`src/rtl/fangwen_pkg.sv`:
```
// Shared types and level-to-sample mapping for the fangwen square-wave generator.
// Macro FANGWEN_BIPOLAR_EN selects a +/-AMP output instead of AMP/0.
package fangwen_pkg;

    localparam int DW = 11;

    typedef logic [DW-1:0] word_t;

`ifdef FANGWEN_BIPOLAR_EN
    localparam int unsigned AMP_MAX = 1023;
`else
    localparam int unsigned AMP_MAX = 2047;
`endif

    // LOW maps to -AMP in two's complement when bipolar, else to zero.
    function automatic word_t level_to_sample(input logic level, input word_t amp);
`ifdef FANGWEN_BIPOLAR_EN
        return level ? amp : (word_t'(0) - amp);
`else
        return level ? amp : word_t'(0);
`endif
    endfunction

endpackage

```
`src/rtl/fangwen_sqgen.sv`:
```
// One square-wave channel: half-period counter, level bit and registered sample.
// Output mapping follows FANGWEN_BIPOLAR_EN through fangwen_pkg.
module fangwen_sqgen
    import fangwen_pkg::*;
#(
    parameter int          HALF = 25,
    parameter int unsigned AMP  = 11'h3FF
) (
    input  logic          clk,
    input  logic          rst,
    output logic [DW-1:0] dout
);

    localparam int CW = (HALF > 1) ? $clog2(HALF) : 1;
    localparam logic [CW-1:0] LAST  = CW'(HALF - 1);
    localparam word_t         AMP_W = DW'(AMP);

    if (HALF < 1) begin : g_bad_half
        $fatal(1, "fangwen_sqgen: HALF must be >= 1");
    end
    if (AMP > AMP_MAX) begin : g_bad_amp
        $fatal(1, "fangwen_sqgen: AMP out of range");
    end

    logic [CW-1:0] cnt_q;
    logic [CW-1:0] cnt_d;
    logic          level_q;
    logic          level_d;
    word_t         dout_q;

    always_comb begin
        cnt_d   = cnt_q + 1'b1;
        level_d = level_q;
        if (cnt_q == LAST) begin
            cnt_d   = '0;
            level_d = ~level_q;
        end
    end

    // The output is mapped from the next level so it changes on the toggle edge itself.
    always_ff @(posedge clk) begin
        if (rst) begin
            cnt_q   <= '0;
            level_q <= 1'b0;
            dout_q  <= '0;
        end else begin
            cnt_q   <= cnt_d;
            level_q <= level_d;
            dout_q  <= level_to_sample(level_d, AMP_W);
        end
    end

    assign dout = dout_q;

endmodule

```
`src/rtl/fangwen.sv`:
```
// Dual fixed-frequency square-wave generator (mark on dout1, space on dout2).
// Build with FANGWEN_BIPOLAR_EN for +/-AMP outputs; default is AMP/0.
module fangwen
    import fangwen_pkg::*;
#(
    parameter int          HALF1 = 25,
    parameter int          HALF2 = 50,
    parameter int unsigned AMP   = 11'h3FF
) (
    input  logic          clk,
    input  logic          rst,
    output logic [DW-1:0] dout1,
    output logic [DW-1:0] dout2
);

    fangwen_sqgen #(
        .HALF (HALF1),
        .AMP  (AMP)
    ) u_mark (
        .clk  (clk),
        .rst  (rst),
        .dout (dout1)
    );

    fangwen_sqgen #(
        .HALF (HALF2),
        .AMP  (AMP)
    ) u_space (
        .clk  (clk),
        .rst  (rst),
        .dout (dout2)
    );

endmodule

```
`config.mk`:
```
export PLATFORM = asap7
export DESIGN_NAME = fangwen
export DESIGN_NICKNAME = d
export VERILOG_FILES = /design/src/rtl/fangwen_pkg.sv /design/src/rtl/fangwen_sqgen.sv /design/src/rtl/fangwen.sv
export SDC_FILE = /design/constraint.sdc
export NUM_CORES = 1
export LEC_CHECK = 0
export ABC_CLOCK_PERIOD_IN_PS = 155
export BUFFER_PORTS_ARGS = -buffer_cell BUFx4_ASAP7_75t_R
export CORE_MARGIN = 2
export CORE_UTILIZATION = 50
export CORNER = BC
export DETAILED_ROUTE_END_ITERATION = 12
export GPL_TIMING_DRIVEN = 0
export PLACE_DENSITY_LB_ADDON = 0.3
export SLEW_MARGIN = 20
export SYNTH_ARGS = -nofsm -noshare
export SYNTH_HDL_FRONTEND = slang
export SYNTH_SLANG_ARGS = --single-unit
```
`constraint.sdc`:
```
# times in ps, capacitances in fF
create_clock -name clk -period 155 [get_ports clk]
set_input_delay 31 -clock clk [delete_from_list [all_inputs] [get_ports clk]]
set_output_delay 31 -clock clk [all_outputs]
set_load 2 [all_outputs]
```
`asap7_excerpts/config.mk`:
```
# From asap7/config.mk (excerpt)
# The design's config.mk overrides what is set with ?=.
export DONT_USE_CELLS          = *x1p*_ASAP7* *xp*_ASAP7*
export DONT_USE_CELLS          += SDF* ICG*
export IO_PLACER_H             ?= M4
export IO_PLACER_V             ?= M5
export MIN_ROUTING_LAYER       ?= M2
export MIN_CLK_ROUTING_LAYER   ?= M4
export MAX_ROUTING_LAYER       ?= M7
```
`asap7_excerpts/tech.lef`:
```
# From asap7/lef/asap7_tech_1x_201209.lef (excerpt)
LAYER M2
  TYPE ROUTING ;
  DIRECTION HORIZONTAL ;
  WIDTH 0.018 ;
  PITCH 0.045 0.036 ;
END M2
LAYER M3
  TYPE ROUTING ;
  DIRECTION VERTICAL ;
  PITCH 0.036 ;
  WIDTH 0.018 ;
END M3
LAYER M4
  TYPE ROUTING ;
  DIRECTION HORIZONTAL ;
  PITCH 0.048 ;
  WIDTH 0.024 ;
END M4
LAYER M5
  TYPE ROUTING ;
  DIRECTION VERTICAL ;
  PITCH 0.048 ;
  WIDTH 0.024 ;
END M5
LAYER M6
  TYPE ROUTING ;
  DIRECTION HORIZONTAL ;
  PITCH 0.064 ;
  WIDTH 0.032 ;
END M6
LAYER M7
  TYPE ROUTING ;
  DIRECTION VERTICAL ;
  PITCH 0.064 ;
  WIDTH 0.032 ;
  TYPE ROUTING ;
  DIRECTION VERTICAL ;
END M7
# From asap7/lef/asap7sc7p5t_28_R_1x_220121a.lef (excerpt)
SITE asap7sc7p5t
  CLASS CORE ;
  SIZE 0.054 BY 0.270 ;
END asap7sc7p5t
```
`asap7_excerpts/setRC.tcl`:
```
# From asap7/setRC.tcl (excerpt)
# Resistance in kohm and capacitance in fF, per um of wire. Final timing uses extracted values instead.
set_layer_rc -layer M2 -resistance 4.62311E-02 -capacitance 1.84542E-01
set_layer_rc -layer M3 -resistance 3.63251E-02 -capacitance 1.53955E-01
set_layer_rc -layer M4 -resistance 2.03083E-02 -capacitance 1.89434E-01
set_layer_rc -layer M5 -resistance 1.93005E-02 -capacitance 1.71593E-01
set_layer_rc -layer M6 -resistance 1.18619E-02 -capacitance 1.76146E-01
set_layer_rc -layer M7 -resistance 1.25311E-02 -capacitance 1.47030E-01
set_wire_rc -signal -resistance 3.23151E-02 -capacitance 1.73323E-01
set_wire_rc -clock -resistance 5.13971E-02 -capacitance 1.44549E-01
```
`asap7_excerpts/cells.lib`:
```
/* An excerpt, not the whole library; the values are those that the flow read. It holds, for a
   selection of cell families, the type with the most instances after synthesis (run 1). Some cells
   of the worst setup path after layout (run 1) are included. Delay tables are given for some arcs
   of that path. Units and nominal conditions, the same in each file, are given once. Other cells,
   attributes and tables are omitted. */
/* asap7/lib/NLDM/asap7sc7p5t_INVBUF_RVT_FF_nldm_220122.lib.gz */
library (asap7sc7p5t_INVBUF_RVT_FF_nldm_211120) {
  delay_model : table_lookup;
  capacitive_load_unit (1,ff);
  leakage_power_unit : "1pW";
  time_unit : "1ps";
  voltage_unit : "1V";
  nom_temperature : 0;
  nom_voltage : 0.77;
  operating_conditions (PVT_0P77V_0C) {
    process : 1;
    temperature : 0;
    voltage : 0.77;
  }
  lu_table_template (delay_template_7x7_x1) {
    variable_1 : input_net_transition;
    variable_2 : total_output_net_capacitance;
  }
  cell (BUFx2_ASAP7_75t_R) {
    area : 0.0729;
    leakage_power () {
      value : 86.9786;
    }
    pin (Y) {
      direction : output;
      function : "A";
    }
    pin (A) {
      direction : input;
      capacitance : 0.577042;
    }
  }
  cell (BUFx6f_ASAP7_75t_R) {
    area : 0.1458;
    pin (Y) {
      direction : output;
      function : "A";
      timing () {
        related_pin : "A";
        timing_sense : positive_unate;
        timing_type : combinational;
        cell_fall (delay_template_7x7_x1) {
          index_1 ("5, 10, 20, 40, 80, 160, 320");
          index_2 ("2.88, 5.76, 11.52, 23.04, 46.08, 92.16, 184.32");
          values ( \
            "11.6621, 13.293, 16.0337, 20.8956, 30.1405, 48.369, 84.7359", \
            "13.3651, 14.9841, 17.745, 22.5971, 31.841, 50.0699, 86.4332", \
            "16.4406, 18.0847, 20.795, 25.6444, 34.9128, 53.1437, 89.5148", \
            "20.8547, 22.59, 25.426, 30.38, 39.6808, 57.9089, 94.2168", \
            "27.0463, 28.9333, 31.9833, 37.1106, 46.4456, 64.7215, 101.006", \
            "35.7222, 37.8226, 41.1084, 46.4533, 55.8543, 74.0139, 110.301", \
            "48.2373, 50.5824, 54.2681, 60.1279, 69.7688, 87.9994, 124.265" \
          );
        }
      }
    }
    pin (A) {
      direction : input;
      capacitance : 1.33316;
    }
  }
  cell (INVx1_ASAP7_75t_R) {
    area : 0.04374;
    leakage_power () {
      value : 32.6162;
    }
    pin (Y) {
      direction : output;
      function : "!A";
    }
    pin (A) {
      direction : input;
      capacitance : 0.683716;
    }
  }
  cell (INVx2_ASAP7_75t_R) {
    area : 0.05832;
    pin (Y) {
      direction : output;
      function : "!A";
      timing () {
        related_pin : "A";
        timing_sense : negative_unate;
        timing_type : combinational;
        cell_fall (delay_template_7x7_x1) {
          index_1 ("5, 10, 20, 40, 80, 160, 320");
          index_2 ("1.44, 2.88, 5.76, 11.52, 23.04, 46.08, 92.16");
          values ( \
            "4.47426, 6.20442, 9.5891, 16.3103, 29.6125, 56.3383, 109.688", \
            "5.5889, 7.70026, 11.1566, 17.8942, 31.1912, 57.9566, 111.218", \
            "7.02784, 9.84565, 14.151, 21.0103, 34.3626, 60.9401, 114.352", \
            "8.81972, 12.6278, 18.3764, 26.9845, 40.8532, 67.3162, 120.692", \
            "10.8972, 15.9492, 23.5895, 35.3561, 52.8341, 80.2448, 133.61", \
            "13.0908, 19.7824, 30.0078, 45.5245, 69.041, 104.484, 160.105", \
            "14.6247, 23.7224, 37.5652, 58.4144, 90.0868, 136.842, 207.862" \
          );
        }
      }
    }
    pin (A) {
      direction : input;
      capacitance : 1.32045;
    }
  }
}
/* asap7/lib/NLDM/asap7sc7p5t_SIMPLE_RVT_FF_nldm_211120.lib.gz */
library (asap7sc7p5t_SIMPLE_RVT_FF_nldm_250407) {
  cell (AND2x2_ASAP7_75t_R) {
    area : 0.08748;
    cell_leakage_power : 91.3895;
    leakage_power () {
      value : 91.3895;
    }
    pin (Y) {
      direction : output;
      function : "(A * B)";
    }
    pin (A) {
      direction : input;
      capacitance : 0.565527;
    }
    pin (B) {
      direction : input;
      capacitance : 0.577011;
    }
  }
  cell (OR3x1_ASAP7_75t_R) {
    area : 0.08748;
    cell_leakage_power : 72.8067;
    leakage_power () {
      value : 72.8067;
    }
    pin (Y) {
      direction : output;
      function : "(A) + (B) + (C)";
    }
    pin (A) {
      direction : input;
      capacitance : 0.653695;
    }
    pin (B) {
      direction : input;
      capacitance : 0.613187;
    }
    pin (C) {
      direction : input;
      capacitance : 0.646268;
    }
  }
}
/* asap7/lib/NLDM/asap7sc7p5t_SEQ_RVT_FF_nldm_220123.lib */
library (asap7sc7p5t_SEQ_RVT_FF_nldm_220123) {
  lu_table_template (delay_template_7x7) {
    variable_1 : input_net_transition;
    variable_2 : total_output_net_capacitance;
  }
  cell (DFFHQNx1_ASAP7_75t_R) {
    area : 0.2916;
    leakage_power () {
      value : 150.698;
    }
    pin (QN) {
      direction : output;
      function : "IQN";
      timing () {
        related_pin : "CLK";
        timing_sense : non_unate;
        timing_type : rising_edge;
        cell_rise (delay_template_7x7) {
          index_1 ("5, 10, 20, 40, 80, 160, 320");
          index_2 ("0.72, 1.44, 2.88, 5.76, 11.52, 23.04, 46.08");
          values ( \
            "33.7549, 37.0862, 42.5329, 51.6495, 67.6078, 98.0141, 158.312", \
            "35.3278, 38.6193, 44.0722, 53.2093, 69.1807, 99.5755, 159.863", \
            "37.8917, 41.225, 46.6707, 55.7888, 71.7458, 102.15, 162.447", \
            "41.5975, 44.9369, 50.3807, 59.4977, 75.4545, 105.863, 166.15", \
            "46.4214, 49.7606, 55.2055, 64.3239, 80.2705, 110.691, 170.977", \
            "52.6827, 56.0193, 61.4665, 70.5944, 86.5556, 116.977, 177.287", \
            "60.1412, 63.481, 68.9239, 78.0464, 94.0076, 124.42, 184.711" \
          );
        }
      }
    }
    pin (CLK) {
      direction : input;
      capacitance : 0.52201;
    }
    pin (D) {
      direction : input;
      capacitance : 0.62135;
    }
    ff (IQN,IQNN) {
      clocked_on : "CLK";
      next_state : "!D";
    }
  }
}
```
## Word-level counts from Yosys, hierarchy flattened

Cells that the tools add are included.
Widths: inputs -> output; s select.

| word-level totals | value |
|---|---|
| output and inout bits | 22 |
| flip-flop bits (word level) | 35 |
| word-level logic and storage cells | 18 |
| input port bits | 2 |

| operators by class | value |
|---|---|
| $add $sub $neg | 2 |
| multiplexer cells | 4 |
| bitwise gates (word level) | 2 |
| eq/ne operators | 2 |
| reduce and logical (&&, ||, !) cells | 2 |

Operators with widths:

| kind | count |
|---|---|
| $mux 10 | 2 |
| $add 6x1->6 const B | 1 |
| $eq 6x6->1 const B | 1 |
| $add 5x1->5 const B | 1 |
| $eq 5x5->1 const B | 1 |
| $reduce_or 2->1 | 2 |
| $mux 1 | 2 |
| $not 1->1 | 2 |

## Depth between registers and ports, before layout

Gate-level depths: netlist (run 1).

| logic depth | value |
|---|---|
| depth in word-level cells | 3 |
| gate-level depth with buffers | 5 |
| mapped depth without buffers | 4 |

## Cells and area by module

Synthesis (run 1) repeated with hierarchy kept, for this count alone.

| second synthesis, totals | value |
|---|---|
| cell total of the unflattened synthesis | 82 |
| area, all modules | 9.900 um2 |

By module, submodules not included:

| module | seq. area each (um2) | instances | area an instance (um2) | cells an instance |
|---|---|---|---|---|
| fangwen_sqgen (u_space) | 2.041 | 1 | 5.059 | 41 |
| fangwen_sqgen (u_mark) | 1.750 | 1 | 4.841 | 41 |

## Worst setup path after synthesis (run 1)

No wires, ideal clock.

| timing | value |
|---|---|
| path type | register to register |
| start point | reg u_space.cnt_q[2] |
| end point | reg u_space.dout_q[8], in the netlist u_space.dout[8] |
| buffers on the path | 0 |
| setup time | 15.0 ps |
| cell stages (with the launch flop) | 5 |
| slack | 11.4 ps |
| required time | 140.0 ps |
| data arrival time | 128.7 ps |
| clock period less this slack | 143.6 ps |
| path through | DFFHQNx1 AND2x2 AND5x1 XNOR2x1 AND2x4 |

| between the ends | value |
|---|---|
| word-level cells in the longest chain between the ends | 3 |

RTL lines:

| what | line | text |
|---|---|---|
| from (decl) | fangwen_sqgen.sv:25 | `logic [CW-1:0] cnt_q;` |
| from (signal assigned) | fangwen_sqgen.sv:47 | `cnt_q <= cnt_d;` |
| $eq 6x6->1 | fangwen_sqgen.sv:34 | `if (cnt_q == LAST) begin` |
| $mux 1 | fangwen_sqgen.sv:34 |  |
| $mux 10 | fangwen_pkg.sv:20 | `return level ? amp : word_t'(0);` |
| to (signal assigned) | fangwen_sqgen.sv:49 | `dout_q <= level_to_sample(level_d, AMP_W);` |
| to (decl) | fangwen_sqgen.sv:29 | `word_t dout_q;` |

Every way passes these cells.
A chain may end at the register's enable or synchronous reset.

## The excerpt's cells in the synthesized netlist (run 1)

Instances and area:

| cell type | count | area (um2) |
|---|---|---|
| BUFx2 | 23 | 1.677 |
| DFFHQNx1 | 13 | 3.791 |
| INVx1 | 10 | 0.437 |
| AND2x2 | 7 | 0.612 |
| OR3x1 | 5 | 0.437 |
| INVx2 | 1 | 0.058 |
| other types (17) | 30 | 3.558 |
| total | 89 | 10.570 |

## Cell delays on the worst setup path of the routed design (run 1)

Extracted parasitics: loads include the wires, and delays are computed at the effective capacitance, not at the whole load.

| start of the path | value |
|---|---|
| path type | register to output |
| launch clock arrival | 30.3 ps |

Arc by arc:

| cell type | pins | transitions | input wire delay (ps) | input slew (ps) | fanout | load (fF) | cell delay (ps) |
|---|---|---|---|---|---|---|---|
| DFFHQNx1 | CLK -> QN | rise -> rise | 0.0 | 17.3 | 3 | 3.58 | 48.0 |
| INVx2 | A -> Y | rise -> fall | 0.4 | 30.6 | 5 | 3.88 | 12.8 |
| BUFx3 | A -> Y | fall -> fall | 0.5 | 17.3 | 1 | 1.63 | 16.2 |
| BUFx6f | A -> Y | fall -> fall | 0.2 | 6.5 | 1 | 2.26 | 11.8 |

| end of the path | value |
|---|---|
| data arrival time | 120.5 ps |
| required time | 124.0 ps |
| slack | 3.5 ps |

==> flow_summary.toml, run 1 <==
[route]
num_vias = 734
via_per_inst = 4.86
first_iter_violations = 42
route.detailed.drc = 0
routed_wirelength_um = 195
antenna_left = 0
first_pass_iters = 3
routedWlPerCell_um = 1.29

[worst_setup_path]
critPathTopFamily = "flip-flops"
start_kind = "flop"
cp_data_arrival_time_ps = 120
rrSetupSlack_ps = 12
cp-end-kind = "output pin"
path_cells = "INVx2, BUFx3, BUFx6f"
critPathKind = "reg -> out"
slowest_stage = "DFFHQNx1"
reg2reg_depth = 4
cpPeakStageDelay_ps = 48
critical_path_depth = 3
rr_startpoint = "u_space.cnt_q[2]"
worst-path-buf-inv = 3
cp_max_fo = 5
rr_endpoint = "u_space.dout[8]"
required_ps = 124

[grt]
grt_usage = 0.0327
grt_overflow = 0
first_global_vias = 667
grt_start_max_net_pins = 11
grt_first_pass_wirelength_um = 321

[logic_synthesis]
syn-mean-instance-area_um2 = 0.119
yosys_warnings = 1
synth_cells = 89
ys_seq_elements = 13
synth.distinct_cells = 23
synth_area_um2 = 10.6
yosysSeqAreaShare = 0.359

[power]
power_density_nw_per_um2 = 15700
power_frac_seq = 0.576
p_clk_frac = 0.316
comb_power_share = 0.108
leakagePower_nw = 13.0
power.switching_mw = 0.0606
p_int_mw = 0.182
total_power_mw = 0.243
ir_drop_mv = 4.50
sw_frac_of_total = 0.250

[finish]
areaGrowthSynthToFinish_pct = 46.4
diodes = 0
nFillCells = 91
drive_gt1_frac = 0.597
fin_nets = 122
layout_common_cells = "BUFx3 (23), BUFx6f (20), DFFHQNx1 (13)"
final_common_cell = "BUFx3"
design_area_um2 = 15.5

[timing]
final.setup_skew_ps = 0.353
worst_slack_ps = 3.53
rsz0062_at_grt = "true"
finalCritPeriodShare = 0.977
finalSetupViolations = 0
period_needed_ps = 151
hold_violations = 0
worstMarginPinSlew_ps = 45.0
fmax_mhz = 6600
slew_viol_final = 0
tns_ps = 0
relSlewSlack = 0.859

[cts]
cts_sinks = 13
h-tree-depth = 1
path_clk_slew_ps = 18
clock_path_buffers = 2
hold_buffers = 0
cts_tree = "done"
clock_latency_ps = 31
cts_buffers = 3
clock_tree.root_cell = "BUFx2"

[place]
gp_congestion = 0.509
dpl_worst_slack_ps = 7.57
portBuffers = 21
dpl_cell_area_um2 = 13.7
dp_hpwl_um = 156

[min_path]
min_path_cells = 2
worstHoldPathType = "in -> reg"
hold_path_end = "u_space.cnt_q[5]"
min_from = "rst"

[floorplan]
die_w_um = 8.60
io_pins = 24
rows = 16
dieArea_um2 = 73.9
chipHeight_um = 8.60
core_um2 = 19.6
initial_core_util = 0.539

[flow_run]
drv_cap = 0

[status]
status = "completed"
==> synthesized netlist by cell type <==
master / number / area share
XOR2x2: 3 / 0.046
OR4x1: 2 / 0.019
NAND2x1: 2 / 0.017
OR3x1: 5 / 0.041
AND2x2: 7 / 0.058
NOR2x1: 1 / 0.0083
AOI21x1: 1 / 0.011
INVx1: 10 / 0.041
OAI21x1: 4 / 0.044
TIELOx1: 1 / 0.0041
BUFx3: 1 / 0.0083
OR2x2: 1 / 0.0083
INVx2: 1 / 0.0055
AND2x4: 1 / 0.014
AND4x1: 2 / 0.019
AND5x2: 1 / 0.028
OA21x2: 1 / 0.0097
AND5x1: 1 / 0.011
DFFHQNx1: 13 / 0.36
XNOR2x1: 2 / 0.033
XNOR2x2: 1 / 0.015
AND3x1: 5 / 0.041
BUFx2: 23 / 0.16
==> flip-flops by register name, indices dropped and copies added (netlist names) <==
| name | count |
|---|---|
| u_mark.cnt_q | 5 |
| u_mark.dout | 1 |
| u_space.cnt_q | 6 |
| u_space.dout | 1 |
==> routing by layer <==
metal  global-route usage  up-vias  wire [um]
M7                      0        -          0
M6                      0        0          0
M5                 0.0109        0          4
M4                 0.0184        5         19
M3                 0.0528       44         80
M2                 0.0784      369         91
M1                      -      316          -
==> area by class of cell <==
cell class | instances | area [um^2] | share of cell area
timing repair buffer | 23 | 3.19 | 0.206
clock buffer | 4 | 0.292 | 0.0189
inverter | 11 | 0.525 | 0.0339
multi-input combinational | 40 | 4.48 | 0.289
tap | 32 | 0.933 | 0.0603
tie | 2 | 0.0875 | 0.00566
timing repair inverter | 2 | 0.117 | 0.00754
sequential | 13 | 3.79 | 0.245
buffer | 24 | 2.06 | 0.133
==> power groups by stage <==
stage               Combinational, mW  Clock (mW)  Sequential, mW
floorplan                      0.0234           0           0.144
global placement               0.0259           0           0.144
detailed placement             0.0261           0           0.144
CTS                            0.0262      0.0761           0.140
global route                   0.0273      0.0802           0.140
finish                         0.0262      0.0766           0.140
==> what timing repair did <==
| action | CTS | global route |
|---|---|---|
| endpoints found under the setup margin | 20 | 19 |
| cloned | 1 | 1 |
| setup buffers | 2 | 0 |
| resized for setup | 9 | 55 |
==> kinds of logic (layout without fill, tap and decap cells) <==
group,count (synthesis),count (layout),synth area share
buffers and inverters,35,64,0.214
flip-flops,13,13,0.359
other,1,2,0.00414
AND/OR/NAND/NOR,28,28,0.265
XOR/XNOR,6,6,0.0938
AO/OA/AOI/OAI,6,6,0.0648
==> per-stage QoR <==
step | utilization | std cells | hold slack, ps
2_1_floorplan | - | 90 | 25.7
3_3_place_gp | 0.699 | 143 | 45.0
3_5_place_dp | 0.699 | 143 | 45.4
4_1_cts | 0.731 | 150 | 10.6
5_1_grt | 0.789 | 151 | 9.31
6_report | 0.789 | 151 | 10.3
==> worst max-delay path by stage <==
| stage | to | from |
|---|---|---|
| after global placement | u_space.dout[8] | u_space.cnt_q[2] |
| after floorplan | u_space.dout[8] | u_space.cnt_q[2] |
| after CTS | dout2[6] | u_space.dout[8] |
| after global routing | dout2[5] | u_space.dout[8] |
| final | dout1[3] | u_mark.dout[8] |
| after detailed placement | u_space.dout[8] | u_space.cnt_q[2] |
No activity file was read; power rests on OpenSTA's default activity.
==> run 2, diff against run 1 <==
==> constraint.sdc (replaced) <==
# times in ps, capacitances in fF
create_clock -name clk -period 155 [get_ports clk]
set_input_delay 38.75 -clock clk [delete_from_list [all_inputs] [get_ports clk]]
set_output_delay 38.75 -clock clk [all_outputs]
set_load 2 [all_outputs]
==> run 2 against run 1 <==
The run now ends with setup timing unresolved. Worst setup slack worse by 8.5 ps. Sequential power about the same. Via count up 0.14%.
==> flow_summary.toml, run 2 (synthesis gave the netlist of run 1 again) <==
[status]
status = "finished with violations"
violations = "setup timing"

[timing]
worstMarginPinSlew_ps = 44.8
period_needed_ps = 160
worst_slack_ps = -4.93
slew_viol_final = 0
hold_violations = 0
relSlewSlack = 0.860
finalSetupViolations = 20
rsz0062_at_grt = "true"
final.setup_skew_ps = 0.353
finalCritPeriodShare = 1.03
fmax_mhz = 6250

[worst_setup_path]
rrSetupSlack_ps = 12
cpPeakStageDelay_ps = 48
cp_data_arrival_time_ps = 121
slowest_stage = "DFFHQNx1"
critPathKind = "reg -> out"
rr_startpoint = "u_space.cnt_q[2]"
reg2reg_depth = 4
start_kind = "flop"
crit_start = "u_space.dout[8]"
cp-end-kind = "output pin"
required_ps = 116
path_cells = "INVx2, BUFx3, BUFx6f"
rr_endpoint = "u_space.dout[8]"
endpoint = "dout2[7]"
cp_max_fo = 5

[cts]
cts_tree = "done"
hold_buffers = 0
cts_buffers = 3
h-tree-depth = 1
path_clk_slew_ps = 18
clock_tree.root_cell = "BUFx2"
cts_sinks = 13
clock_latency_ps = 31
clock_path_buffers = 2

[finish]
reg_top3 = "u_space.cnt_q: 6 flops, u_mark.cnt_q: 5 flops"
nFillCells = 92
layout_common_cells = "BUFx3 (23), BUFx6f (20), DFFHQNx1 (13)"
register_area_um2 = 3.79
regMostFlops = "u_space.cnt_q"
fin_util = 0.789
diodes = 0
drive_gt1_frac = 0.597
final_common_cell = "BUFx3"
multi_input_area_um2 = 4.48
largest_register_ffs = 6
areaGrowthSynthToFinish_pct = 46.4
fin_nets = 122

[min_path]
worstHoldPathType = "in -> reg"

[power]
power_frac_seq = 0.577
p_int_mw = 0.182
power_density_nw_per_um2 = 15700
leakagePower_nw = 13.0
power.switching_mw = 0.0604
ir_drop_mv = 4.50
p_clk_frac = 0.315
sw_frac_of_total = 0.249
comb_power_share = 0.108
total_power_mw = 0.242

[place]
gp_congestion = 0.509
portBuffers = 21
dpl_worst_slack_ps = 7.57
dp_hpwl_um = 156

[route]
num_vias = 735
first_pass_iters = 3
first_iter_violations = 45
antenna_left = 0
routedWlPerCell_um = 1.32
route.detailed.drc = 0
routed_wirelength_um = 199
via_per_inst = 4.87

[floorplan]
rows = 16
chipHeight_um = 8.60
dieArea_um2 = 73.9
initial_core_util = 0.539
core_um2 = 19.6
die_w_um = 8.60
io_pins = 24

[grt]
grt_start_max_net_pins = 10
grt_usage = 0.0341
grt_overflow = 0
first_global_vias = 703
grt_first_pass_wirelength_um = 334

[flow_run]
drv_cap = 0
==> run 2: cell counts in the layout (fill, tap and decap cells not counted) <==
Identical to the previous run, type by type.
==> run 2: per-layer routing <==
layer | vias to the layer above | wire [um] | GRT usage
M1 | 316 | - | -
M2 | 372 | 92 | 0.0793
M3 | 42 | 83 | 0.0593
M4 | 5 | 19 | 0.0167
M5 | 0 | 4 | 0.0109
M6 | 0 | 0 | 0
M7 | - | 0 | 0
==> run 2: layout make-up <==
cell class | count | share of cell area
repair inverters | 2 | 0.00754
plain buffers | 24 | 0.133
tie cells | 2 | 0.00566
inverters | 11 | 0.0339
multi-input cells | 40 | 0.289
clock buffers | 4 | 0.0189
well taps | 32 | 0.0603
repair buffers | 23 | 0.206
flip-flops and latches | 13 | 0.245
==> run 2: through the flow <==
step | std cells | area, um^2 | setup TNS, ps | hold WS [ps]
2_1_floorplan | 90 | 10.6 | 0 | 33.5
3_3_place_gp | 143 | 13.7 | 0 | 47.2
3_5_place_dp | 143 | 13.7 | 0 | 47.4
4_1_cts | 151 | 15.5 | -64.8 | 18.4
5_1_grt | 151 | 15.5 | -167 | 17.1
6_report | 151 | 15.5 | -76.2 | 18.1
==> run 2: worst min-delay path by stage <==
| stage | from | to | slack (ps) | depth (start not counted) |
|---|---|---|---|---|
| after CTS | rst | u_space.cnt_q[5] | 18 | 2 |
| after global routing | rst | u_space.cnt_q[5] | 17 | 2 |
| final | rst | u_space.cnt_q[5] | 18 | 2 |
| after detailed placement | u_space.cnt_q[3] | u_space.cnt_q[3] | 47 | 2 |
| after global placement | u_space.cnt_q[5] | u_space.cnt_q[5] | 47 | 2 |
| after floorplan | rst | u_space.cnt_q[5] | 33 | 1 |
==> run 2: repair_timing <==
action	in CTS	in global routing
gates resized for setup	64	0
setup endpoints to repair	20	20
cloned	2	0
setup buffers	2	0
==> run 2: critical path: cells and delay by family (launching register included) <==
kind     cells  cell delay (ps)
buf+inv      3               41
flops        1               48
==> run 2: power groups by stage <==
| stage | clock, mW | sequential, mW | combinational [mW] |
|---|---|---|---|
| after floorplan | 0 | 0.144 | 0.0234 |
| after global placement | 0 | 0.144 | 0.0259 |
| after detailed placement | 0 | 0.144 | 0.0261 |
| after CTS | 0.0761 | 0.140 | 0.0262 |
| after global routing | 0.0802 | 0.140 | 0.0273 |
| final | 0.0764 | 0.140 | 0.0262 |
==> run 3, diff against run 2 <==
CELL_PAD_IN_SITES_DETAIL_PLACEMENT = 0   (was unset)
CELL_PAD_IN_SITES_GLOBAL_PLACEMENT = 1   (was unset)
CORE_UTILIZATION = 38   (was 50)
CTS_CLUSTER_SIZE = 28   (was unset)
SYNTH_HIERARCHICAL = 1   (was unset)
SYNTH_MINIMUM_KEEP_SIZE = 0   (was unset)
==> run 3 against run 2 <==
Sequential share of layout area increased by 0.84 points. Fmax is 1.2% higher. Sequential power barely moved. Critical path depth unchanged. Clock power about the same. Combinational power fell by 3%. Die area up 12%. The flow still finishes with violations (setup timing). Global-route usage decreased by 0.47 points. Register-to-register slack about the same.
==> flow_summary.toml, run 3 <==
[grt]
grt_usage = 0.0294
grt_start_max_net_pins = 8
grt_first_pass_wirelength_um = 297
first_global_vias = 672
grt_overflow = 0

[timing]
worstMarginPinSlew_ps = 42.8
worst_slack_ps = -3.08
fmax_mhz = 6330
finalCritPeriodShare = 1.02
whs_ps = 32.7
hold_violations = 0
relSlewSlack = 0.866
tns_ps = -34.0
final.setup_skew_ps = 0.155
finalSetupViolations = 16
period_needed_ps = 158
slew_viol_final = 0
rsz0062_at_grt = "true"

[finish]
design_area_um2 = 15.0
reg_top3 = "u_space/cnt_q: 6 flops, u_mark/cnt_q: 5 flops"
areaGrowthSynthToFinish_pct = 51.1
nFillCells = 131
fin_util = 0.613
multi_input_area_um2 = 4.10
register_area_um2 = 3.79
final_common_cell = "BUFx3"
layout_common_cells = "BUFx3 (23), BUFx6f (20), DFFHQNx1 (13)"
largest_register_ffs = 6
fin_nets = 115
drive_gt1_frac = 0.643
regMostFlops = "u_space/cnt_q"
diodes = 0

[worst_setup_path]
cp_data_arrival_time_ps = 119
required_ps = 116
slowest_stage = "DFFHQNx1"
cpPeakStageDelay_ps = 48
rrSetupSlack_ps = 12
reg2reg_depth = 4
start_kind = "flop"
cp_max_fo = 5
cp-end-kind = "output pin"
critPathKind = "reg -> out"
rr_startpoint = "u_space/cnt_q[0]"
path_cells = "INVx2, BUFx3, BUFx6f"
rr_endpoint = "u_space/cnt_q[5]"

[place]
dpl_cell_area_um2 = 13.1
dpl_worst_slack_ps = 7.27
portBuffers = 21
dp_hpwl_um = 142
gp_congestion = 0.470

[cts]
h-tree-depth = 1
path_clk_slew_ps = 17
clock_path_buffers = 2
hold_buffers = 0
clock_tree.root_cell = "BUFx2"
cts_buffers = 3
clock_latency_ps = 31
cts_tree = "done"
cts_sinks = 13

[route]
route.detailed.drc = 0
drt-m2-wl_um = 65
wl_m4_um = 19
first_pass_iters = 2
wl_m3_um = 86
first_iter_violations = 20
routedWlPerCell_um = 1.25
antenna_left = 0
routed_wirelength_um = 185
via_per_inst = 4.61
num_vias = 683

[floorplan]
core_um2 = 24.4
chipHeight_um = 9.10
io_pins = 24
dieArea_um2 = 82.9
rows = 18
die_w_um = 9.10
initial_core_util = 0.406

[logic_synthesis]
yosys_warnings = 34
synth_commonest_cells = "BUFx2 (22), DFFHQNx1 (13), AND2x2 (6), INVx1 (6)"
yosysTopAreaCellShare = 0.383
synth_flop_cell = "DFFHQNx1"
synth_cells = 82
syn-mean-instance-area_um2 = 0.121
synth_area_um2 = 9.90
synth.distinct_cells = 21
yosysTopAreaCell = "DFFHQNx1"
async_reset_ff_frac = 0
yosys.cell_count.top_type = "BUFx2"
ys_seq_elements = 13
yosysSeqAreaShare = 0.383
syn_nets = 84
ys_top_cells_by_area = "DFFHQNx1 (38%), BUFx2 (16%), AND2x2 (5.3%)"

[min_path]
min_from = "rst"
hold_path_end = "u_space/cnt_q[3]"
min_path_cells = 3
worstHoldPathType = "in -> reg"

[status]
status = "finished with violations"
violations = "setup timing"

[power]
power_density_nw_per_um2 = 16100
leakagePower_nw = 12.7
ir_drop_mv = 4.73

[flow_run]
drv_cap = 0
==> run 3: cell types whose count changed after synthesis, sizes merged, moves of 2 or more <==
cell / delta
AND4: -2
BUF: -2
INV: -4
NAND2: +3
OA21: +2
OAI21: -3
OR3: -2
==> run 3: cell families (layout without fill, tap and decap cells) <==
| family | count (synthesis) | in the layout | share of synthesized area |
|---|---|---|---|
| other | 2 | 2 | 0.00884 |
| AOI/OAI and AO/OA | 5 | 5 | 0.0545 |
| buffers and inverters | 29 | 59 | 0.194 |
| and+or+nand+nor | 27 | 27 | 0.259 |
| xor gates and xnor gates | 6 | 6 | 0.100 |
| DFF | 13 | 13 | 0.383 |
==> run 3: timing repair <==
item | CTS | global route
gates cloned | 2 | 0
setup buffers | 3 | 0
resized for setup | 52 | 12
endpoints found under the setup margin | 20 | 20
==> run 3: how the worst max path moves through the flow <==
stage,from,to,slack (ps),depth (start not counted)
2_1_floorplan,u_space/cnt_q[0],u_space/dout[8],12,4
3_3_place_gp,u_space/cnt_q[0],u_space/cnt_q[5],8,4
3_5_place_dp,u_space/cnt_q[0],u_space/cnt_q[5],7,4
4_1_cts,u_mark/dout[8],dout1[1],-5,3
5_1_grt,u_space/dout[8],dout2[2],-8,3
6_report,u_space/dout[8],dout2[0],-3,3
==> run 3: metrics by stage <==
stage          cells  power [mW]
2_1_floorplan     82       0.166
3_3_place_gp     139       0.169
3_5_place_dp     139       0.169
4_1_cts          148       0.242
5_1_grt          148       0.247
6_report         148       0.241
==> run 3: where the power goes <==
group	internal [mW]	leakage (nW)	switching (mW)
Combinational	0.0157	10.4	0.00963
Sequential	0.132	2.12	0.00707
Clock	0.0343	0.174	0.0418
==> run 3: worst max-delay path, delay by kind of cell (launching register included) <==
kind                   cells  cell delay, ps
flip-flops                 1              48
buffers and inverters      3              40
==> run 3: layer usage <==
layer  up-vias  GRT usage  share of wire
M3          37     0.0590           0.46
M4          17     0.0167           0.10
M2         338     0.0532           0.35
M6           0          0              0
M7           -          0              0
M5           0     0.0149          0.076
M1         291          -              -
==> run 3: layout make-up <==
type | count | area share
multi-input cells | 38 | 0.274
flip-flops and latches | 13 | 0.253
repair buffers | 24 | 0.219
plain buffers | 22 | 0.127
well taps | 36 | 0.0702
inverters | 7 | 0.0234
clock buffers | 4 | 0.0195
repair inverters | 2 | 0.00780
tie cells | 2 | 0.00585
